Note: the PDK is modified. The flow below ran on IHP SG13G2 with a modified .lib file, in which the cells' delays, pin capacitances and power were randomly rescaled. The results are therefore not those of the original IHP SG13G2. The other PDK files (.lef, .gds, wire RC) are unchanged.

--- src/rtl/cpu_ctrl_pkg.sv ---
// Shared definitions for the hardwired control sequencer: state encoding,
// opcode values, IR field positions and the opcode-to-group classifier.
package cpu_ctrl_pkg;

    localparam int OP_W        = 5;
    localparam int REG_FIELD_W = 4;

    localparam int OP_LSB = 27;
    localparam int RA_LSB = 23;
    localparam int RB_LSB = 19;
    localparam int RC_LSB = 15;

    typedef enum logic [3:0] {
        S_IDLE,
        S_T0,
        S_T1,
        S_T2,
        S_T3,
        S_T4,
        S_T5,
        S_T6,
        S_HALT
    } state_t;

    localparam logic [OP_W-1:0] OP_ADD  = 5'b00011;
    localparam logic [OP_W-1:0] OP_SUB  = 5'b00100;
    localparam logic [OP_W-1:0] OP_AND  = 5'b00101;
    localparam logic [OP_W-1:0] OP_OR   = 5'b00110;
    localparam logic [OP_W-1:0] OP_SHR  = 5'b00111;
    localparam logic [OP_W-1:0] OP_SHL  = 5'b01000;
    localparam logic [OP_W-1:0] OP_ROR  = 5'b01001;
    localparam logic [OP_W-1:0] OP_ROL  = 5'b01010;
    localparam logic [OP_W-1:0] OP_MUL  = 5'b01111;
    localparam logic [OP_W-1:0] OP_DIV  = 5'b10000;
    localparam logic [OP_W-1:0] OP_NEG  = 5'b10001;
    localparam logic [OP_W-1:0] OP_NOT  = 5'b10010;
    localparam logic [OP_W-1:0] OP_NOP  = 5'b11010;
    localparam logic [OP_W-1:0] OP_HALT = 5'b11011;

    // Instructions sharing an execute sequence; undefined opcodes behave as NOP.
    typedef enum logic [2:0] {
        CLS_ALU,
        CLS_UNARY,
        CLS_MULDIV,
        CLS_HALT,
        CLS_NOP
    } op_class_t;

    function automatic op_class_t classify(input logic [OP_W-1:0] op);
        case (op)
            OP_ADD, OP_SUB, OP_AND, OP_OR,
            OP_SHR, OP_SHL, OP_ROR, OP_ROL: classify = CLS_ALU;
            OP_NEG, OP_NOT:                 classify = CLS_UNARY;
            OP_MUL, OP_DIV:                 classify = CLS_MULDIV;
            OP_HALT:                        classify = CLS_HALT;
            default:                        classify = CLS_NOP;
        endcase
    endfunction

endpackage

--- src/rtl/reg_select_decoder.sv ---
// One-hot register select: drives exactly one enable for the chosen register
// when en is high, otherwise all zero.
module reg_select_decoder #(
    parameter int NUM_REGS = 16,
    parameter int SEL_W    = $clog2(NUM_REGS)
) (
    input  logic                en,
    input  logic [SEL_W-1:0]    sel,
    output logic [NUM_REGS-1:0] onehot
);

    always_comb begin
        onehot = '0;
        if (en) begin
            onehot[sel] = 1'b1;
        end
    end

endmodule

--- src/rtl/control_sequencer.sv ---
// Hardwired Moore control unit: fetch (T0-T2) and execute (T3-T6) strobes
// decoded from the state register and the datapath IR.
module control_sequencer
    import cpu_ctrl_pkg::*;
#(
    parameter int NUM_REGS = 16,
    parameter int OPW      = 5
) (
    input  logic                clock,
    input  logic                clear,
    input  logic                run,
    input  logic [31:0]         ir,
    input  logic                mem_rdy,
    output logic [NUM_REGS-1:0] Rin,
    output logic [NUM_REGS-1:0] Rout,
    output logic                PCout,
    output logic                PCin,
    output logic                incPC,
    output logic                MARin,
    output logic                MDRin,
    output logic                MDRout,
    output logic                read,
    output logic                IRin,
    output logic                Yin,
    output logic                Zin,
    output logic                ZLowOut,
    output logic                ZHighOut,
    output logic                HIin,
    output logic                LOin,
    output logic [OPW-1:0]      opcode,
    output logic                halted
);

    state_t                 state_q, state_d;
    op_class_t              op_class;
    logic [OPW-1:0]         op;
    logic [REG_FIELD_W-1:0] ra, rb, rc;
    logic [REG_FIELD_W-1:0] rin_sel, rout_sel;
    logic                   rin_en, rout_en;
    state_t                 end_state;
    logic                   ir_unused;

    assign op        = ir[OP_LSB +: OPW];
    assign ra        = ir[RA_LSB +: REG_FIELD_W];
    assign rb        = ir[RB_LSB +: REG_FIELD_W];
    assign rc        = ir[RC_LSB +: REG_FIELD_W];
    assign ir_unused = ^ir[RC_LSB-1:0];
    assign op_class  = classify(op);
    // run is only consulted here and in IDLE, so a running instruction always completes.
    assign end_state = run ? S_T0 : S_IDLE;

    // NOTE: only the state register is reset; every output is decoded from it,
    // so asserting clear zeroes all strobes without waiting for a clock edge.
    // NOTE: sequential state uses non-blocking assignment so every flop samples
    // pre-edge values regardless of block ordering.
    always_ff @(posedge clock or posedge clear) begin
        if (clear) begin
            state_q <= S_IDLE;
        end else begin
            state_q <= state_d;
        end
    end

    // NOTE: every signal driven here gets a default first, so no path can
    // leave one unassigned and infer a latch.
    always_comb begin
        state_d  = state_q;
        rin_en   = 1'b0;
        rin_sel  = '0;
        rout_en  = 1'b0;
        rout_sel = '0;
        PCout    = 1'b0;
        PCin     = 1'b0;
        incPC    = 1'b0;
        MARin    = 1'b0;
        MDRin    = 1'b0;
        MDRout   = 1'b0;
        read     = 1'b0;
        IRin     = 1'b0;
        Yin      = 1'b0;
        Zin      = 1'b0;
        ZLowOut  = 1'b0;
        ZHighOut = 1'b0;
        HIin     = 1'b0;
        LOin     = 1'b0;
        opcode   = '0;
        halted   = 1'b0;

        case (state_q)
            S_IDLE: if (run) state_d = S_T0;
            S_T0: begin
                PCout   = 1'b1;
                MARin   = 1'b1;
                incPC   = 1'b1;
                Zin     = 1'b1;
                state_d = S_T1;
            end
            // Held while memory is busy; re-loading PC+1 each cycle is harmless.
            S_T1: begin
                ZLowOut = 1'b1;
                PCin    = 1'b1;
                read    = 1'b1;
                MDRin   = 1'b1;
                if (mem_rdy) state_d = S_T2;
            end
            S_T2: begin
                MDRout  = 1'b1;
                IRin    = 1'b1;
                state_d = S_T3;
            end
            S_T3: begin
                case (op_class)
                    CLS_ALU: begin
                        rout_en  = 1'b1;
                        rout_sel = rb;
                        Yin      = 1'b1;
                        state_d  = S_T4;
                    end
                    CLS_UNARY: begin
                        rout_en  = 1'b1;
                        rout_sel = rb;
                        Zin      = 1'b1;
                        opcode   = op;
                        state_d  = S_T4;
                    end
                    CLS_MULDIV: begin
                        rout_en  = 1'b1;
                        rout_sel = ra;
                        Yin      = 1'b1;
                        state_d  = S_T4;
                    end
                    CLS_HALT: state_d = S_HALT;
                    default:  state_d = end_state;
                endcase
            end
            S_T4: begin
                case (op_class)
                    CLS_ALU, CLS_MULDIV: begin
                        rout_en  = 1'b1;
                        rout_sel = (op_class == CLS_ALU) ? rc : rb;
                        Zin      = 1'b1;
                        opcode   = op;
                        state_d  = S_T5;
                    end
                    CLS_UNARY: begin
                        ZLowOut = 1'b1;
                        rin_en  = 1'b1;
                        rin_sel = ra;
                        state_d = end_state;
                    end
                    default: state_d = S_IDLE;
                endcase
            end
            S_T5: begin
                case (op_class)
                    CLS_ALU: begin
                        ZLowOut = 1'b1;
                        rin_en  = 1'b1;
                        rin_sel = ra;
                        state_d = end_state;
                    end
                    CLS_MULDIV: begin
                        ZLowOut = 1'b1;
                        LOin    = 1'b1;
                        state_d = S_T6;
                    end
                    default: state_d = S_IDLE;
                endcase
            end
            S_T6: begin
                ZHighOut = 1'b1;
                HIin     = 1'b1;
                state_d  = end_state;
            end
            S_HALT:  halted  = 1'b1;
            default: state_d = S_IDLE;
        endcase
    end

    reg_select_decoder #(.NUM_REGS(NUM_REGS)) u_rin_dec (
        .en     (rin_en),
        .sel    (rin_sel),
        .onehot (Rin)
    );

    reg_select_decoder #(.NUM_REGS(NUM_REGS)) u_rout_dec (
        .en     (rout_en),
        .sel    (rout_sel),
        .onehot (Rout)
    );

endmodule

--- config.mk ---
export PLATFORM = ihp-sg13g2
export DESIGN_NAME = control_sequencer
export DESIGN_NICKNAME = d
export VERILOG_FILES = /design/src/rtl/cpu_ctrl_pkg.sv /design/src/rtl/reg_select_decoder.sv /design/src/rtl/control_sequencer.sv
export SDC_FILE = /design/constraint.sdc
export NUM_CORES = 1
export LEC_CHECK = 0
export BUFFER_PORTS_ARGS = -buffer_cell sg13g2_buf_2
export CAP_MARGIN = 20
export CELL_PAD_IN_SITES_DETAIL_PLACEMENT = 1
export CELL_PAD_IN_SITES_GLOBAL_PLACEMENT = 2
export CORE_AREA = 20 20 112 115
export CTS_CLUSTER_SIZE = 4
export DETAILED_ROUTE_END_ITERATION = 10
export DIE_AREA = 0 0 132 135
export LIB_FILES = /design/modified/sg13g2_stdcell_typ_1p20V_25C.lib
export PLACE_DENSITY_LB_ADDON = 0.08
export SETUP_SLACK_MARGIN = 0.15
export SYNTH_ARGS = -nofsm -noshare
export SYNTH_HDL_FRONTEND = slang
export SYNTH_SLANG_ARGS = --single-unit
export TNS_END_PERCENT = 100
--- constraint.sdc ---
create_clock -name clock -period 7.9 [get_ports clock]
set_input_delay 0.79 -clock clock [delete_from_list [all_inputs] [get_ports clock]]
set_output_delay 0.79 -clock clock [all_outputs]
set_load 0.005 [all_outputs]
--- ihp-sg13g2_excerpts/config.mk ---
# From ihp-sg13g2/config.mk (excerpt)
# The design's config.mk overrides what is set with ?=.
export DONT_USE_CELLS += \
sg13g2_lgcp_1 \
sg13g2_sighold \
sg13g2_slgcp_1 \
sg13g2_dfrbp_2
export IO_PLACER_V ?= Metal2
export IO_PLACER_H ?= Metal3
export MIN_ROUTING_LAYER    ?= Metal2
export MAX_ROUTING_LAYER    ?= Metal5
--- ihp-sg13g2_excerpts/tech.lef ---
# From ihp-sg13g2/lef/sg13g2_tech.lef (excerpt)
LAYER Metal2
  TYPE ROUTING ;
  DIRECTION VERTICAL ;
  PITCH 0.48 ;
  WIDTH 0.20 ;
END Metal2
LAYER Metal3
  TYPE ROUTING ;
  DIRECTION HORIZONTAL ;
  PITCH 0.42 ;
  WIDTH 0.20 ;
END Metal3
LAYER Metal4
  TYPE ROUTING ;
  DIRECTION VERTICAL ;
  PITCH 0.48 ;
  WIDTH 0.20 ;
END Metal4
LAYER Metal5
  TYPE ROUTING ;
  DIRECTION HORIZONTAL ;
  PITCH 0.42 ;
  WIDTH 0.20 ;
END Metal5
# From ihp-sg13g2/lef/sg13g2_stdcell.lef (excerpt)
SITE CoreSite
  CLASS CORE ;
  SIZE 0.48 BY 3.78 ;
END CoreSite
--- ihp-sg13g2_excerpts/setRC.tcl ---
# From ihp-sg13g2/setRC.tcl (excerpt)
# kohm/um and pF/um, for estimates until the routed wires are extracted.
set_layer_rc -layer Metal2 -resistance 2.53519E-03 -capacitance 1.69121E-04
set_layer_rc -layer Metal3 -resistance 1.54329E-03 -capacitance 1.82832E-04
set_layer_rc -layer Metal4 -resistance 6.31424E-04 -capacitance 1.66454E-04
set_layer_rc -layer Metal5 -resistance 6.84051E-04 -capacitance 8.57431E-05
set_wire_rc -signal -resistance 2.07259E-03 -capacitance 1.73072E-04
set_wire_rc -clock -resistance 2.48603E-03 -capacitance 1.44812E-04
--- ihp-sg13g2_excerpts/modified/cells.lib ---
/* modified .lib: these are not the original PDK's values */
/* Excerpt of the modified library that the flow read. Cells: for some kinds of gate, the type with
   the most total area after synthesis of run 1. Some cells of the worst setup path after synthesis
   of run 1 are included. Some of that path's arcs have their delay table, with only the index
   points near the path's slews and loads. Where several tables fit an arc's edges, the slowest sets
   its delay; tables that set no delay on this path are left out. Further tables are examples, with
   their first few index points only. Everything else is left out. */
/* /design/modified/sg13g2_stdcell_typ_1p20V_25C.lib (modified) */
library (sg13g2_stdcell_typ_1p20V_25C) {
  delay_model : table_lookup;
  capacitive_load_unit (1,pf);
  leakage_power_unit : "1pW";
  time_unit : "1ns";
  voltage_unit : "1V";
  nom_voltage : 1.2;
  power_lut_template (POWER_7x7ds1) {
    variable_1 : input_transition_time;
    variable_2 : total_output_net_capacitance;
  }
  lu_table_template (TIMING_DELAY_7x7ds1) {
    variable_1 : input_net_transition;
    variable_2 : total_output_net_capacitance;
  }
  power_lut_template (passive_POWER_7x1ds1) {
    variable_1 : input_transition_time;
  }
  cell (sg13g2_a21oi_1) {
    area : 9.072;
    cell_leakage_power : 267.876;
    pin (Y) {
      direction : "output";
      function : "!((A1*A2)+B1)";
      max_capacitance : 0.3;
      internal_power () {
        related_pin : "B1";
        rise_power (POWER_7x7ds1) {
          index_1 ("0.0186, 0.0966, 0.174");
          index_2 ("0.001, 0.0234, 0.039");
          values ( \
            "0.00165358, 0.00198351, 0.00195307", \
            "0.00160976, 0.00180001, 0.00183542", \
            "0.00172331, 0.00174356, 0.00178744" \
          );
        }
      }
    }
    pin (A1) {
      direction : "input";
      capacitance : 0.00415921;
      rise_capacitance : 0.00412057;
      fall_capacitance : 0.00419785;
    }
    pin (A2) {
      direction : "input";
      capacitance : 0.0042083;
      rise_capacitance : 0.00427223;
      fall_capacitance : 0.00414436;
    }
    pin (B1) {
      direction : "input";
      capacitance : 0.00397204;
      rise_capacitance : 0.00406934;
      fall_capacitance : 0.00387475;
    }
  }
  cell (sg13g2_a221oi_1) {
    area : 14.5152;
    pin (Y) {
      direction : "output";
      function : "!((A1*A2)+(B1*B2)+C1)";
      max_capacitance : 0.3;
      timing () {
        related_pin : "B2";
        timing_sense : negative_unate;
        timing_type : combinational;
        when : "(A1 * !A2 * B1 * !C1)";
        cell_rise (TIMING_DELAY_7x7ds1) {
          index_1 ("0.0966, 0.174, 0.3294");
          index_2 ("0.001, 0.0234");
          values ( \
            "0.159432, 0.39498", \
            "0.184262, 0.426279", \
            "0.222369, 0.486707" \
          );
        }
      }
    }
    pin (A1) {
      direction : "input";
      capacitance : 0.00409384;
      rise_capacitance : 0.00405892;
      fall_capacitance : 0.00412875;
    }
    pin (A2) {
      direction : "input";
      capacitance : 0.00414341;
      rise_capacitance : 0.00421005;
      fall_capacitance : 0.00407678;
    }
    pin (B1) {
      direction : "input";
      capacitance : 0.00403585;
      rise_capacitance : 0.00402437;
      fall_capacitance : 0.00404733;
    }
    pin (B2) {
      direction : "input";
      capacitance : 0.00416841;
      rise_capacitance : 0.00425764;
      fall_capacitance : 0.0040792;
    }
    pin (C1) {
      direction : "input";
      capacitance : 0.00394114;
      rise_capacitance : 0.00404805;
      fall_capacitance : 0.00383423;
    }
  }
  cell (sg13g2_and2_1) {
    area : 9.072;
    cell_leakage_power : 266.963;
    pin (X) {
      direction : "output";
      function : "(A*B)";
      max_capacitance : 0.3;
      timing () {
        related_pin : "A";
        timing_sense : positive_unate;
        timing_type : combinational;
        cell_rise (TIMING_DELAY_7x7ds1) {
          index_1 ("0.0186, 0.0966, 0.174");
          index_2 ("0.001, 0.0234");
          values ( \
            "0.078231, 0.159397", \
            "0.116215, 0.198529", \
            "0.141141, 0.22443" \
          );
        }
      }
    }
    pin (A) {
      direction : "input";
      capacitance : 0.00302565;
      rise_capacitance : 0.0030278;
      fall_capacitance : 0.00302348;
    }
    pin (B) {
      direction : "input";
      capacitance : 0.00301798;
      rise_capacitance : 0.0030815;
      fall_capacitance : 0.00295446;
    }
  }
  cell (sg13g2_buf_1) {
    area : 7.2576;
    cell_leakage_power : 261.451;
    pin (X) {
      direction : "output";
      function : "A";
      max_capacitance : 0.3;
    }
    pin (A) {
      direction : "input";
      capacitance : 0.00312348;
      rise_capacitance : 0.00316397;
      fall_capacitance : 0.00308299;
    }
  }
  cell (sg13g2_buf_8) {
    area : 23.5872;
    pin (X) {
      direction : "output";
      function : "A";
      max_capacitance : 2.4;
      timing () {
        related_pin : "A";
        timing_sense : positive_unate;
        timing_type : combinational;
        cell_rise (TIMING_DELAY_7x7ds1) {
          index_1 ("0.0186, 0.0966, 0.174");
          index_2 ("0.001, 0.1872, 0.312");
          values ( \
            "0.0664858, 0.153166, 0.205368", \
            "0.111477, 0.199557, 0.251581", \
            "0.140748, 0.231165, 0.283077" \
          );
        }
      }
    }
    pin (A) {
      direction : "input";
      capacitance : 0.0118208;
      rise_capacitance : 0.0120182;
      fall_capacitance : 0.0116234;
    }
  }
  cell (sg13g2_dfrbpq_1) {
    area : 48.9888;
    cell_leakage_power : 816.826;
    pin (Q) {
      direction : "output";
      function : "IQ";
      max_capacitance : 0.3;
      timing () {
        related_pin : "CLK";
        timing_sense : non_unate;
        timing_type : rising_edge;
        cell_rise (TIMING_DELAY_7x7ds1) {
          index_1 ("0.0186, 0.0966");
          index_2 ("0.001, 0.0234, 0.039");
          values ( \
            "0.218837, 0.310178, 0.370821", \
            "0.271436, 0.363583, 0.424388" \
          );
        }
      }
    }
    pin (CLK) {
      direction : "input";
      capacitance : 0.00337901;
      rise_capacitance : 0.00362261;
      fall_capacitance : 0.00309481;
      internal_power () {
        rise_power (passive_POWER_7x1ds1) {
          index_1 ("0.0186, 0.0966, 0.174");
          values ( \
            "0.00817463, 0.00788877, 0.00790831" \
          );
        }
      }
    }
    pin (D) {
      direction : "input";
      capacitance : 0.00173194;
      rise_capacitance : 0.00171963;
      fall_capacitance : 0.00174426;
    }
    pin (RESET_B) {
      direction : "input";
      capacitance : 0.00620573;
      rise_capacitance : 0.00621784;
      fall_capacitance : 0.00619562;
    }
    ff (IQ,IQN) {
      clear : "RESET_B'";
      clocked_on : "CLK";
      next_state : "D";
    }
  }
  cell (sg13g2_inv_1) {
    area : 5.4432;
    cell_leakage_power : 161.288;
    pin (Y) {
      direction : "output";
      function : "!(A)";
      max_capacitance : 0.3;
      timing () {
        related_pin : "A";
        timing_sense : negative_unate;
        timing_type : combinational;
        cell_rise (TIMING_DELAY_7x7ds1) {
          index_1 ("0.0186, 0.0966, 0.174");
          index_2 ("0.001, 0.0234, 0.039");
          values ( \
            "0.0252946, 0.104423, 0.157609", \
            "0.0489951, 0.156676, 0.211981", \
            "0.0608349, 0.198067, 0.259822" \
          );
        }
      }
    }
    pin (A) {
      direction : "input";
      capacitance : 0.00398576;
      rise_capacitance : 0.00405769;
      fall_capacitance : 0.00391384;
    }
  }
  cell (sg13g2_mux2_1) {
    area : 18.144;
    cell_leakage_power : 342.411;
    pin (X) {
      direction : "output";
      function : "(!S*A0)+(S*A1)";
      max_capacitance : 0.3;
      timing () {
        related_pin : "A0";
        timing_sense : positive_unate;
        timing_type : combinational;
        cell_rise (TIMING_DELAY_7x7ds1) {
          index_1 ("0.0186, 0.0966");
          index_2 ("0.001, 0.0234, 0.039");
          values ( \
            "0.139972, 0.265091, 0.343737", \
            "0.202892, 0.328601, 0.407417" \
          );
        }
      }
    }
    pin (A0) {
      direction : "input";
      capacitance : 0.00397619;
      rise_capacitance : 0.0040369;
      fall_capacitance : 0.00391545;
    }
    pin (A1) {
      direction : "input";
      capacitance : 0.00412499;
      rise_capacitance : 0.00418547;
      fall_capacitance : 0.00406452;
    }
    pin (S) {
      direction : "input";
      capacitance : 0.00722194;
      rise_capacitance : 0.00728812;
      fall_capacitance : 0.00715576;
    }
  }
  cell (sg13g2_nand2_2) {
    area : 10.8864;
    pin (Y) {
      direction : "output";
      function : "!(A*B)";
      max_capacitance : 0.6;
      timing () {
        related_pin : "B";
        timing_sense : negative_unate;
        timing_type : combinational;
        cell_fall (TIMING_DELAY_7x7ds1) {
          index_1 ("0.0186, 0.0966, 0.174");
          index_2 ("0.001, 0.0468, 0.078");
          values ( \
            "0.0613778, 0.243729, 0.365409", \
            "0.104961, 0.31138, 0.434371", \
            "0.129429, 0.369116, 0.497679" \
          );
        }
      }
    }
    pin (A) {
      direction : "input";
      capacitance : 0.00670994;
      rise_capacitance : 0.00682106;
      fall_capacitance : 0.00659884;
    }
    pin (B) {
      direction : "input";
      capacitance : 0.00685576;
      rise_capacitance : 0.00714277;
      fall_capacitance : 0.00656874;
    }
  }
  cell (sg13g2_nand3_1) {
    area : 9.072;
    cell_leakage_power : 148.214;
    pin (Y) {
      direction : "output";
      function : "!(A*B*C)";
      max_capacitance : 0.3;
    }
    pin (A) {
      direction : "input";
      capacitance : 0.00345572;
      rise_capacitance : 0.00349889;
      fall_capacitance : 0.00341256;
    }
    pin (B) {
      direction : "input";
      capacitance : 0.00361139;
      rise_capacitance : 0.00373789;
      fall_capacitance : 0.00348488;
    }
    pin (C) {
      direction : "input";
      capacitance : 0.003575;
      rise_capacitance : 0.0037203;
      fall_capacitance : 0.00342971;
    }
  }
  cell (sg13g2_nand3b_1) {
    area : 12.7008;
    pin (Y) {
      direction : "output";
      function : "!(!A_N*B*C)";
      max_capacitance : 0.3;
      timing () {
        related_pin : "B";
        timing_sense : negative_unate;
        timing_type : combinational;
        cell_fall (TIMING_DELAY_7x7ds1) {
          index_1 ("0.3294, 0.6408");
          index_2 ("0.001, 0.0234, 0.039");
          values ( \
            "0.221955, 0.568618, 0.756663", \
            "0.281333, 0.72757, 0.945321" \
          );
        }
      }
    }
    pin (A_N) {
      direction : "input";
      capacitance : 0.00266707;
      rise_capacitance : 0.00270302;
      fall_capacitance : 0.00263111;
    }
    pin (B) {
      direction : "input";
      capacitance : 0.00356771;
      rise_capacitance : 0.00369455;
      fall_capacitance : 0.00344086;
    }
    pin (C) {
      direction : "input";
      capacitance : 0.00358781;
      rise_capacitance : 0.00373338;
      fall_capacitance : 0.00344224;
    }
  }
  cell (sg13g2_nor3_1) {
    area : 9.072;
    pin (Y) {
      direction : "output";
      function : "!(A+B+C)";
      max_capacitance : 0.3;
      timing () {
        related_pin : "C";
        timing_sense : negative_unate;
        timing_type : combinational;
        cell_rise (TIMING_DELAY_7x7ds1) {
          index_1 ("0.3294, 0.6408, 1.263");
          index_2 ("0.001, 0.0234");
          values ( \
            "0.148093, 0.465572", \
            "0.189326, 0.586821", \
            "0.248117, 0.758447" \
          );
        }
      }
    }
    pin (A) {
      direction : "input";
      capacitance : 0.00376372;
      rise_capacitance : 0.00371266;
      fall_capacitance : 0.00381477;
    }
    pin (B) {
      direction : "input";
      capacitance : 0.00377783;
      rise_capacitance : 0.00376581;
      fall_capacitance : 0.00378985;
    }
    pin (C) {
      direction : "input";
      capacitance : 0.00362345;
      rise_capacitance : 0.00372023;
      fall_capacitance : 0.00352667;
    }
  }
  cell (sg13g2_nor4_1) {
    area : 10.8864;
    cell_leakage_power : 244.416;
    pin (Y) {
      direction : "output";
      function : "!(A+B+C+D)";
      max_capacitance : 0.3;
      internal_power () {
        related_pin : "D";
        rise_power (POWER_7x7ds1) {
          index_1 ("0.0186, 0.0966");
          index_2 ("0.001, 0.0234");
          values ( \
            "0.00274859, 0.00298267", \
            "0.00261969, 0.0028063" \
          );
        }
      }
    }
    pin (A) {
      direction : "input";
      capacitance : 0.00373344;
      rise_capacitance : 0.0036905;
      fall_capacitance : 0.00377636;
    }
    pin (B) {
      direction : "input";
      capacitance : 0.00375375;
      rise_capacitance : 0.00374234;
      fall_capacitance : 0.00376515;
    }
    pin (C) {
      direction : "input";
      capacitance : 0.00371541;
      rise_capacitance : 0.00373271;
      fall_capacitance : 0.0036981;
    }
    pin (D) {
      direction : "input";
      capacitance : 0.00354074;
      rise_capacitance : 0.00365557;
      fall_capacitance : 0.00342591;
    }
  }
  cell (sg13g2_o21ai_1) {
    area : 9.072;
    cell_leakage_power : 153.234;
    pin (Y) {
      direction : "output";
      function : "!((A1+A2)*B1)";
      max_capacitance : 0.3;
      timing () {
        related_pin : "A1";
        timing_sense : negative_unate;
        timing_type : combinational;
        cell_rise (TIMING_DELAY_7x7ds1) {
          index_1 ("0.174, 0.3294, 0.6408");
          index_2 ("0.001, 0.0234, 0.039");
          values ( \
            "0.187909, 0.468212, 0.646468", \
            "0.231297, 0.55196, 0.7377", \
            "0.292152, 0.691404, 0.900448" \
          );
        }
      }
    }
    pin (A1) {
      direction : "input";
      capacitance : 0.00431558;
      rise_capacitance : 0.00443415;
      fall_capacitance : 0.00419702;
    }
    pin (A2) {
      direction : "input";
      capacitance : 0.00427597;
      rise_capacitance : 0.00451525;
      fall_capacitance : 0.00403668;
    }
    pin (B1) {
      direction : "input";
      capacitance : 0.00410833;
      rise_capacitance : 0.00422351;
      fall_capacitance : 0.00399314;
    }
  }
  cell (sg13g2_or4_1) {
    area : 14.5152;
    cell_leakage_power : 162.583;
    pin (X) {
      direction : "output";
      function : "(A+B+C+D)";
      max_capacitance : 0.3;
      timing () {
        related_pin : "A";
        timing_sense : positive_unate;
        timing_type : combinational;
        cell_rise (TIMING_DELAY_7x7ds1) {
          index_1 ("0.0186, 0.0966");
          index_2 ("0.001, 0.0234, 0.039");
          values ( \
            "0.0695765, 0.141307, 0.186817", \
            "0.113949, 0.185522, 0.231048" \
          );
        }
      }
    }
    pin (A) {
      direction : "input";
      capacitance : 0.0034936;
      rise_capacitance : 0.00351138;
      fall_capacitance : 0.00347582;
    }
    pin (B) {
      direction : "input";
      capacitance : 0.00337115;
      rise_capacitance : 0.00341854;
      fall_capacitance : 0.00332378;
    }
    pin (C) {
      direction : "input";
      capacitance : 0.00332693;
      rise_capacitance : 0.00339575;
      fall_capacitance : 0.00325812;
    }
    pin (D) {
      direction : "input";
      capacitance : 0.00321609;
      rise_capacitance : 0.00335687;
      fall_capacitance : 0.00307531;
    }
  }
  cell (sg13g2_xnor2_1) {
    area : 14.5152;
    cell_leakage_power : 405.115;
    pin (Y) {
      direction : "output";
      function : "!(A^B)";
      max_capacitance : 0.3;
      timing () {
        related_pin : "A";
        timing_sense : non_unate;
        timing_type : combinational;
        cell_rise (TIMING_DELAY_7x7ds1) {
          index_1 ("0.0186, 0.0966");
          index_2 ("0.001, 0.0234");
          values ( \
            "0.0707149, 0.24234", \
            "0.106519, 0.284158" \
          );
        }
      }
    }
    pin (A) {
      direction : "input";
      capacitance : 0.00618397;
      rise_capacitance : 0.00622048;
      fall_capacitance : 0.00614746;
    }
    pin (B) {
      direction : "input";
      capacitance : 0.00559714;
      rise_capacitance : 0.00562057;
      fall_capacitance : 0.00557371;
    }
  }
}
# results with the modified .lib
# Use of the excerpt's cells after synthesis of run 1
# lib_cell count total_area_um2
set synth_cells_by_type {}
lappend synth_cells_by_type {nor4_1 22 239.5}
lappend synth_cells_by_type {dfrbpq_1 4 196.0}
lappend synth_cells_by_type {a21oi_1 13 117.9}
lappend synth_cells_by_type {buf_1 15 108.9}
lappend synth_cells_by_type {o21ai_1 12 108.9}
lappend synth_cells_by_type {nand3_1 11 99.8}
lappend synth_cells_by_type {nor3_1 11 99.8}
lappend synth_cells_by_type {and2_1 8 72.6}
lappend synth_cells_by_type {nand3b_1 4 50.8}
lappend synth_cells_by_type {inv_1 9 49.0}
lappend synth_cells_by_type {buf_8 2 47.2}
lappend synth_cells_by_type {or4_1 3 43.5}
lappend synth_cells_by_type {mux2_1 1 18.1}
lappend synth_cells_by_type {a221oi_1 1 14.5}
lappend synth_cells_by_type {xnor2_1 1 14.5}
lappend synth_cells_by_type {nand2_2 1 10.9}
lappend synth_cells_by_type {{other types (11)} 65 595.0}
lappend synth_cells_by_type {{all cells} 183 1886.9}

# Worst setup path after synthesis of run 1, arc by arc
# Ideal clock, no wire load.
dict set report synth_path_start {
  kind {in2out}
  input_arrival_ns 0.7900
}
# lib_cell pins edges in_slew_ns fanout output_load_pF arc_delay_ns
set synth_path_arcs {}
lappend synth_path_arcs {buf_8 {A to X} {rise to rise} 0.0000 9 0.0368 0.0724}
lappend synth_path_arcs {nand2_2 {B to Y} {rise to fall} 0.0367 6 0.0262 0.1750}
lappend synth_path_arcs {a221oi_1 {B2 to Y} {fall to rise} 0.1643 2 0.0075 0.2510}
lappend synth_path_arcs {nand3_1 {C to Y} {rise to fall} 0.1996 4 0.0158 0.3758}
lappend synth_path_arcs {o21ai_1 {A1 to Y} {fall to rise} 0.2973 6 0.0222 0.5174}
lappend synth_path_arcs {nand3b_1 {B to Y} {rise to fall} 0.4461 4 0.0145 0.4752}
lappend synth_path_arcs {nor3_1 {C to Y} {fall to rise} 0.3582 1 0.0050 0.2099}
dict set report synth_path_end {
  t_arrival_ns 2.8668
  t_required_ns 7.1100
  path_slack_ns 4.2432
}

# results with the modified .lib
==> results of run 1 <==
[metal layers]
layer,up-vias,global-route usage,routed length [um]
Metal2,686,0.1162,3342
Metal3,15,0.08877,3364
Metal1,790,-,-
Metal4,5,0,13
Metal5,-,0,7
[tightest hold or removal path: stages, from the launching register on]
cell	delay [ps]
dfrbpq_1	290
a22oi_1	110
a22oi_1	110
[cell families after synthesis]
logic type / count (synthesis) / share of synthesized area
and+or+nand+nor: 117 / 0.5904
AOI/OAI and AO/OA: 33 / 0.1721
buffers and inverters: 26 / 0.1087
DFF: 4 / 0.1039
xor gates and xnor gates: 2 / 0.01539
muxes: 1 / 0.009616
[worst max path at each step]
stage / slack (ps) / to
2_1_floorplan: 4240 / Rin[1]
3_3_place_gp: 3390 / Rin[1]
3_5_place_dp: 3390 / Rin[2]
4_1_cts: 3390 / Rin[2]
5_1_grt: 3100 / Rin[2]
6_report: 3390 / Rin[2]
[synthesized netlist by cell type, types with 5 or more instances]
cell and instances:
nor4_1 22, nor2_1 18, buf_1 15, a21oi_1 13, o21ai_1 12, nand3_1 11
nor3_1 11, nor2b_1 10, inv_1 9, nand2_1 9, nand2b_1 9, and2_1 8
and3_1 5
[power groups by stage]
stage / sequential [mW] / clock [mW] / combinational, mW
floorplan: 0.0342 / 0 / 0.0537
global placement: 0.0369 / 0 / 0.0866
detailed placement: 0.0366 / 0 / 0.0863
CTS: 0.0364 / 0.0171 / 0.0866
global route: 0.0378 / 0.0187 / 0.0953
finish: 0.0365 / 0.0173 / 0.0846
[metrics by stage]
step / hold slack, ps / instances / setup WS [ps] / total power [mW]
finish: 576.6 / 248 / 3387 / 0.1384
global route: 621.1 / 248 / 3097 / 0.1517
CTS: 580.8 / 248 / 3390 / 0.1401
detailed placement: 565.9 / 245 / 3390 / 0.1229
global placement: 569.3 / 245 / 3395 / 0.1235
floorplan: 483.6 / 183 / 4243 / 0.08786
[area by class of cell]
cell class              count  area, um^2  share of cell area
multi-input cells         153        1486              0.5996
inverters                   9       48.99             0.01977
clock buffers               3       43.55             0.01757
flip-flops and latches      4       196.0             0.07906
repair buffers             79       704.0              0.2840
==> reports/qor.csv, run 1 <==
stage,metric,value,unit
worst_setup_path,crit end category,output port,
hold_path,hold path startpoint,state_q[1],
worst_setup_path,critical path's most frequent cell,buf_2,
final_layout,Antenna diodes,0,
clock_network,H-tree depth,1,
status,outcome,finished clean,
hold_path,worst min-delay path class,reg -> reg,
pwr,Int Power,69.36,uW
logic_synthesis,largest cells by area after synthesis,"nor4_1 13%, dfrbpq_1 10%, nor2_1 6.9%, a21oi_1 6.3%, buf_1 5.8%",
final_layout,Regs by FF count,state_q: 4 flops,
pwr,fraction of power consumed by the clock network,0.125,
clock_network,CTS tree,built,
die,Tap Cells,0,
worst_setup_path,max incr delay on CP,680,ps
detailed_routing,Post-Route WL,6728,um
placed_design,RD Place Congestion,0.5379,
pwr,Worst VDD drop,0.0007043,V
final_layout,"most common cell after layout, fill and taps aside",buf_2,
detailed_routing,vias per cell,6.032,
worst_setup_path,required time of the critical path,7110,ps
worst_setup_path,CP max FO,8,
worst_setup_path,cell count of the worst reg-to-reg path,5,
die,site row count,24,
clock_network,CTS resizes,0,
global_routing,gr ovfl total,0,
timing,Final setup viols,0,
clock_network,CTS Buffer Depth,2,
run,Max Cap Viol,0,
timing,max-fanout violation count,0,
timing,Final Cycle Share,0.5713,
worst_setup_path,CP startpoint,ir[27],
worst_setup_path,critical path class,in -> out,
global_routing,first-pass GRT wire length,10180,um
worst_setup_path,"delay-heaviest family, CP",simple AND/OR/NAND/NOR gates,
timing,Setup Skew,0.9687,ps
detailed_routing,DRT Pass-1 Iters,4,
pwr,register share of total power,0.264,
timing,setup TNS,0,ps
global_routing,gr usage total,0.05038,
worst_setup_path,crit path buf inv count,3,
worst_setup_path,critical path depth,9,
final_layout,"commonest non-fill, non-tap cells in the layout","72 x buf_2, 22 x nor4_1, 18 x nor2_1",
detailed_routing,Wirelength per Cell,27.13,um
worst_setup_path,flop2flop setup slack,5680,ps
logic_synthesis,count of cell types in the netlist,27,
hold_path,Hold EP,state_q[0],
placed_design,DP Area,0.002435,mm^2
final_layout,nets@finish,286,
clock_network,total CTS buffers,3,
clock_network,CTS Hold Bufs,0,
hold_path,Worst Hold Path Cells,2,
final_layout,max reg flops,4,
die,Initial Util,0.2269,
logic_synthesis,Synth area leader,nor4_1,
logic_synthesis,Synth top area share,0.1269,
pwr,leakage,568.8,nW
worst_setup_path,Crit Reg-Reg Startpoint,state_q[2],
clock_network,postcts setup bufs,0,
detailed_routing,DRC errors left,0,
die,core area,0.008317,mm^2
die,num ports,88,
die,die area,0.01782,mm^2
pwr,sw frac,0.4949,
global_routing,pin count of the biggest net entering global routing,9,
timing,min cycle time layout,4513,ps
logic_synthesis,synth warn,1,
detailed_routing,post-route ant nets,0,
logic_synthesis,Mapped Nets,219,
clock_network,CTS clock-pin slew for the worst setup and hold paths,30,ps
final_layout,Layout Utilization,0.2980,
pwr,Net Switching,68.51,uW
timing,Worst slew margin,0.6348,
worst_setup_path,CP max stage cell,o21ai_1,
logic_synthesis,Yosys reg bits,4,
clock_network,TritonCTS Sinks,4,
clock_network,CTS root buf,buf_4,
logic_synthesis,mapped cell area,0.001887,mm^2
logic_synthesis,"Seq/Total Area, Yosys",0.1039,
final_layout,Top reg by flops,state_q,
final_layout,fin area,0.002478,mm^2
logic_synthesis,syn avg cell area,10.31,um^2
timing,final hold vios,0,
timing,Peak Freq,221.6,MHz
timing,Worst Tran Pin Value,915.8,ps
worst_setup_path,Critical Path Start Type,input pin,
die,Die X,132,um
die,Die Y,135,um
global_routing,vias in the first global route,1610,
worst_setup_path,Worst EP arrival,3720,ps
timing,"Slew Viols, Final",0,
pwr,Pwr per Cell Area,55.86,mW/mm^2
detailed_routing,DRT iter0 DRCs,81,
worst_setup_path,Reg-to-Reg End,state_q[0],
pwr,Comb pwr share,0.611,
logic_synthesis,Syn Inst Count,183,
global_routing,initial antenna violation count,0,
final_layout,Fillers,676,
clock_network,Skew-Pair Late Insertion Delay,190,ps
final_layout,share of cells above drive strength 1,0.3065,
timing,RSZ-0062 raised after global routing,no,
logic_synthesis,"Top FF cell, synth",dfrbpq_1,
placed_design,HPWL after DPL,5830,um
detailed_routing,vias,1496,
worst_setup_path,"critical path, cell by cell",buf_2 -> buf_1 -> or3_1 -> a221oi_1 -> nand3_1 -> o21ai_1 -> nand3b_1 -> nor3_1 -> buf_2,
final_layout,Area Overhead vs Synth,31.35,%
placed_design,# port buffers,72,
No activity file was read; power rests on OpenSTA's default activity.
==> run 2: changes to the inputs <==
ABC_AREA = 1   (was unset)
CORE_AREA = 20 20 121 124   (was 20 20 112 115)
DIE_AREA = 0 0 141 144   (was 0 0 132 135)
clock period = 3.7 ns   (was 7.9 ns; I/O delays follow)
# results with the modified .lib
==> run 2 against run 1 <==
Against the previous run: area after synthesis shrank 11%; clock-buffer cell count is the same; power grew 96%.
==> reports/qor.csv, run 2 <==
stage,metric,value,unit
status,outcome,finished clean,
clock_network,total CTS buffers,3,
placed_design,placed insts,247,
final_layout,"most common cell after layout, fill and taps aside",buf_2,
die,Die X,141,um
die,num ports,88,
run,Max Cap Viol,0,
die,Tap Cells,0,
clock_network,CTS resizes,0,
pwr,Pwr per Cell Area,116.2,mW/mm^2
global_routing,gr ovfl total,0,
final_layout,share of cells above drive strength 1,0.4440,
detailed_routing,DRC errors left,0,
timing,Worst Tran Pin Value,571.8,ps
placed_design,dpl ws,586.6,ps
final_layout,Layout Utilization,0.2355,
logic_synthesis,"Top FF cell, synth",dfrbpq_1,
final_layout,sequential cell area,196.0,um^2
timing,Setup Skew,0.1504,ps
hold_path,hold path startpoint,mem_rdy,
worst_setup_path,crit path buf inv count,3,
detailed_routing,Metal3 wire len,2777,um
clock_network,CTS Hold Bufs,0,
final_layout,Antenna diodes,0,
placed_design,HPWL after DPL,5514,um
worst_setup_path,Critical Path Start Type,input pin,
logic_synthesis,synth warn,1,
detailed_routing,WL Metal2,3326,um
final_layout,"commonest non-fill, non-tap cells in the layout","72 x buf_2, 52 x nor2_1, 23 x inv_1",
clock_network,Skew-Pair Late Insertion Delay,190,ps
worst_setup_path,CP max stage cell,a22oi_1,
timing,min cycle time layout,3060,ps
timing,Final Cycle Share,0.8271,
timing,setup TNS,0,ps
detailed_routing,Post-Route WL,6106,um
worst_setup_path,max incr delay on CP,490,ps
final_layout,max reg flops,4,
worst_setup_path,"critical path, cell by cell",buf_2 -> nand2_2 -> nor2_2 -> nor2_2 -> a21oi_2 -> nor3_2 -> a22oi_1 -> inv_2 -> nand3_1 -> nor2_1 -> buf_2,
pwr,Power Total,271.0,uW
logic_synthesis,Synth top area share,0.2246,
detailed_routing,Wirelength per Cell,24.42,um
worst_setup_path,crit end category,output port,
detailed_routing,DRT Pass-1 Iters,4,
clock_network,CTS Buffer Depth,2,
final_layout,nets@finish,288,
final_layout,Fillers,825,
final_layout,Top reg by flops,state_q,
die,site row count,26,
detailed_routing,Metal4 WL,2,um
logic_synthesis,Mapped Nets,217,
clock_network,CTS root buf,buf_4,
clock_network,TritonCTS Sinks,4,
worst_setup_path,CP max FO,8,
worst_setup_path,"delay-heaviest family, CP",simple AND/OR/NAND/NOR gates,
timing,"Slew Viols, Final",0,
logic_synthesis,count of cell types in the netlist,23,
final_layout,final non-filler cell total,250,
global_routing,vias in the first global route,1406,
logic_synthesis,syn avg cell area,9.283,um^2
detailed_routing,DRT iter0 DRCs,39,
logic_synthesis,cell with the most instances after synthesis,nor2_1,
die,Initial Util,0.1696,
global_routing,pin count of the biggest net entering global routing,9,
global_routing,initial antenna violation count,0,
worst_setup_path,Crit Reg-Reg Startpoint,state_q[2],
detailed_routing,post-route ant nets,0,
logic_synthesis,mapped cell area,0.001680,mm^2
global_routing,first-pass GRT wire length,9273,um
detailed_routing,vias per cell,4.908,
timing,final hold vios,0,
timing,max-fanout violation count,0,
die,Die Y,144,um
pwr,Worst VDD drop,0.0009333,V
worst_setup_path,CP startpoint,ir[27],
logic_synthesis,Post-synth top cells,"52 x nor2_1, 23 x inv_1, 14 x nor2_2, 12 x nor2b_1, 12 x nor3_1",
timing,Final setup viols,0,
global_routing,gr usage total,0.04024,
worst_setup_path,required time of the critical path,3330,ps
final_layout,combined area of the multi-input logic cells,0.001279,mm^2
timing,final setup margin,639.8,ps
logic_synthesis,Yosys reg bits,4,
logic_synthesis,Synth area leader,nor2_1,
placed_design,# port buffers,72,
logic_synthesis,Syn Inst Count,181,
timing,Peak Freq,326.8,MHz
final_layout,Regs by FF count,state_q: 4 flops,
clock_network,postcts setup bufs,0,
die,core area,0.009907,mm^2
logic_synthesis,"Seq/Total Area, Yosys",0.1166,
clock_network,CTS tree,built,
timing,Worst slew margin,0.7719,
worst_setup_path,Worst EP arrival,2690,ps
final_layout,Area Overhead vs Synth,38.88,%
pwr,leakage,734.9,nW
hold_path,worst min-delay path class,in -> reg,
detailed_routing,vias,1227,
placed_design,RD Place Congestion,0.5089,
timing,RSZ-0062 raised after global routing,no,
logic_synthesis,largest cells by area after synthesis,"nor2_1 22%, dfrbpq_1 12%, nor2_2 9.1%, inv_1 7.5%, nor2b_1 6.5%",
worst_setup_path,critical path class,in -> out,
clock_network,H-tree depth,1,
die,die area,0.02030,mm^2
clock_network,CTS clock-pin slew for the worst setup and hold paths,30,ps
run 2: area by class of cell:
cell class                 count  area share
multi-input combinational    143      0.5482
timing repair buffer          72      0.2799
sequential                     4     0.08398
inverter                      28     0.06921
clock buffer                   3     0.01866
run 2: final timing paths:
check                      slack, ps          to  depth (start not counted)
max                              640      Rin[4]                         11
min                              520  state_q[0]                          3
max reg2reg                     1520  state_q[2]                          7
min reg2reg                      590  state_q[3]                          3
max in group asynchronous       3110  state_q[0]                          2
min in group asynchronous        560  state_q[3]                          2
run 2: layer usage:
layer	part of all wire	up-vias	GRT usage
Metal1	-	691	-
Metal2	0.54	534	0.09825
Metal3	0.45	2	0.06598
Metal4	0.00033	0	0
Metal5	0	-	0
run 2: cells by family (layout without fill, tap and decap cells):
logic type | after synthesis | in the layout | synth area share
AO/OA/AOI/OAI | 17 | 17 | 0.09609
flip-flops | 4 | 4 | 0.1166
buffers and inverters | 34 | 103 | 0.1220
AND/OR/NAND/NOR | 126 | 126 | 0.6652
run 2: where the power goes:
group	total, mW	internal (mW)	switching, mW
combinational	0.164	0.0569	0.107
clock	0.0367	0.0232	0.0128
sequential	0.0705	0.0586	0.0119
total	0.271	0.139	0.132
run 2: worst reg2reg max path, stage delays in order, from the launching register on:
cell,delay (ps)
dfrbpq_1,270
nor2b_1,150
inv_1,120
nor3_1,350
inv_1,350
o21ai_1,370
nor2_1,200
nand3b_1,170
run 2: per-stage QoR:
stage                     cell area [um^2]  hold slack (ps)
after global routing                  2333            548.8
after global placement                2290            619.9
after CTS                             2333            535.3
after floorplan                       1680            527.3
final                                 2333            521.6
after detailed placement              2290            600.6
==> run 3: changes to the inputs <==
clock period = 2.5 ns   (was 3.7 ns; I/O delays follow)
# results with the modified .lib
==> run 3 against run 2 <==
Against the previous run: worst setup slack worse by 630 ps; clock power rose by 48%; clock-buffer cell count is the same; highest routed layer unchanged; global-route usage rose by 0.34 points; critical path type unchanged; non-clock buffer count up 58; worst hold slack got worse by 120 ps; via count grew 15%; critical path depth rose by 8; largest cell class unchanged.
==> reports/qor.csv, run 3 (synthesized netlist as in run 2, its figures left out) <==
stage,metric,value,unit
worst_setup_path,Critical Path Start Type,input pin,
run,Max Cap Viol,0,
clock_network,CTS root buf,buf_4,
global_routing,gr ovfl total,0,
timing,Final Cycle Share,0.9973,
final_layout,nets@finish,346,
detailed_routing,Post-Route WL,6879,um
worst_setup_path,"delay-heaviest family, CP",simple AND/OR/NAND/NOR gates,
timing,Worst slew margin,0.8464,
worst_setup_path,CP max FO,4,
final_layout,Regs by FF count,state_q: 4 flops,
worst_setup_path,Worst EP arrival,2240,ps
die,num ports,88,
timing,Worst Tran Pin Value,385.2,ps
final_layout,"most common cell after layout, fill and taps aside",buf_2,
placed_design,RD Place Congestion,0.5116,
die,Die X,141,um
detailed_routing,DRC errors left,0,
final_layout,share of cells above drive strength 1,0.5747,
timing,Peak Freq,401.1,MHz
placed_design,# port buffers,72,
die,Die Y,144,um
detailed_routing,Wirelength per Cell,22.33,um
worst_setup_path,critical path's most frequent cell,nor2_2,
detailed_routing,vias,1410,
global_routing,pin count of the biggest net entering global routing,7,
timing,setup TNS,0,ps
detailed_routing,post-route ant nets,0,
pwr,Worst VDD drop,0.002564,V
die,die area,0.02030,mm^2
timing,RSZ-0062 raised after global routing,yes,
timing,Setup Skew,0.1671,ps
worst_setup_path,CP max stage cell,nand2_2,
worst_setup_path,max incr delay on CP,170,ps
clock_network,total CTS buffers,3,
clock_network,H-tree depth,1,
worst_setup_path,"critical path, cell by cell",buf_16 -> inv_4 -> or2_2 -> nor2_2 -> buf_1 -> buf_1 -> or2_1 -> nor2_2 -> nor2_2 -> nor3_2 -> nor2b_2 -> nor2b_1 -> nor2b_2 -> nor2_2 -> nor2_2 -> nand2_2 -> buf_2 -> nor2_1 -> buf_2,
pwr,leakage,676.9,nW
clock_network,CTS tree,built,
timing,min cycle time layout,2493,ps
global_routing,initial antenna violation count,0,
detailed_routing,DRT Pass-1 Iters,4,
die,Tap Cells,0,
timing,final hold vios,0,
final_layout,"commonest non-fill, non-tap cells in the layout","80 x buf_2, 45 x nor2_2, 40 x buf_1",
detailed_routing,DRT iter0 DRCs,34,
worst_setup_path,critical path class,in -> out,
die,Initial Util,0.1696,
final_layout,Top reg by flops,state_q,
die,core area,0.009907,mm^2
global_routing,first-pass GRT wire length,10230,um
pwr,Pwr per Cell Area,147.0,mW/mm^2
final_layout,Area Overhead vs Synth,87.26,%
clock_network,Skew-Pair Late Insertion Delay,190,ps
status,outcome,finished clean,
hold_path,worst min-delay path class,in -> reg,
timing,Final setup viols,0,
timing,final setup margin,6.686,ps
detailed_routing,vias per cell,4.578,
global_routing,gr usage total,0.04364,
final_layout,Layout Utilization,0.3176,
placed_design,dpl ws,-54.80,ps
timing,max-fanout violation count,0,
global_routing,vias in the first global route,1566,
clock_network,CTS Buffer Depth,2,
timing,"Slew Viols, Final",0,
clock_network,TritonCTS Sinks,4,
clock_network,CTS Hold Bufs,0,
worst_setup_path,required time of the critical path,2250,ps
worst_setup_path,crit path buf inv count,6,
placed_design,HPWL after DPL,5669,um
worst_setup_path,crit end category,output port,
die,site row count,26,
final_layout,max reg flops,4,
final_layout,Antenna diodes,0,
pwr,Power Total,462.5,uW
clock_network,CTS clock-pin slew for the worst setup and hold paths,30,ps
[run 3: cell count changes in the layout (fill, tap and decap cells not counted), sizes merged]
cell,change
buf,+58
[run 3: area by class of cell]
| class | count | area [um^2] |
|---|---|---|
| inverters | 28 | 165.1 |
| fillers | 820 | 6760 |
| multi-input cells | 143 | 1473 |
| clock buffers | 3 | 43.55 |
| flip-flops and latches | 4 | 196.0 |
| repair buffers | 130 | 1268 |
[run 3: tightest hold or removal path: stages]
cell and delay, ps:
buf_2 70, o21ai_1 160, a21oi_1 60
[run 3: path summary, 6_finish.rpt]
check | startpoint | to | slack [ps] | cells after the start
min in group asynchronous | clear | state_q[3] | 440 | 2
hold reg to reg | state_q[3] | state_q[3] | 610 | 3
setup / recovery | ir[30] | Rout[3] | 7 | 19
hold / removal | mem_rdy | state_q[0] | 400 | 3
max in group asynchronous | clear | state_q[0] | 2030 | 2
setup reg to reg | state_q[2] | state_q[2] | 620 | 8
[run 3: power by group]
group	internal, mW	switching [mW]
Combinational	0.117	0.187
Clock	0.0344	0.0193
Sequential	0.0867	0.0182
Total	0.238	0.224
[run 3: stage by stage]
stage / cell area (um^2) / hold slack (ps) / instances
2_1_floorplan: 1680 / 483.5 / 181
3_3_place_gp: 2556 / 612.6 / 280
3_5_place_dp: 2556 / 603.2 / 280
4_1_cts: 2890 / 415.3 / 299
5_1_grt: 3146 / 432.1 / 308
6_report: 3146 / 401.7 / 308
[run 3: metal layers]
metal,part of all wire,GRT usage,up-vias,wire (um)
Metal2,0.58,0.1119,593,4022
Metal3,0.41,0.06738,3,2848
Metal4,0.0012,0,0,8
Metal1,-,-,814,-
Metal5,0,0,-,0
[run 3: repair_timing]
item	CTS	global route
endpoints found under the hold margin	0	0
pin swaps	27	29
setup buffers	16	9
endpoints found under the setup margin	32	35
gates resized for setup	36	31
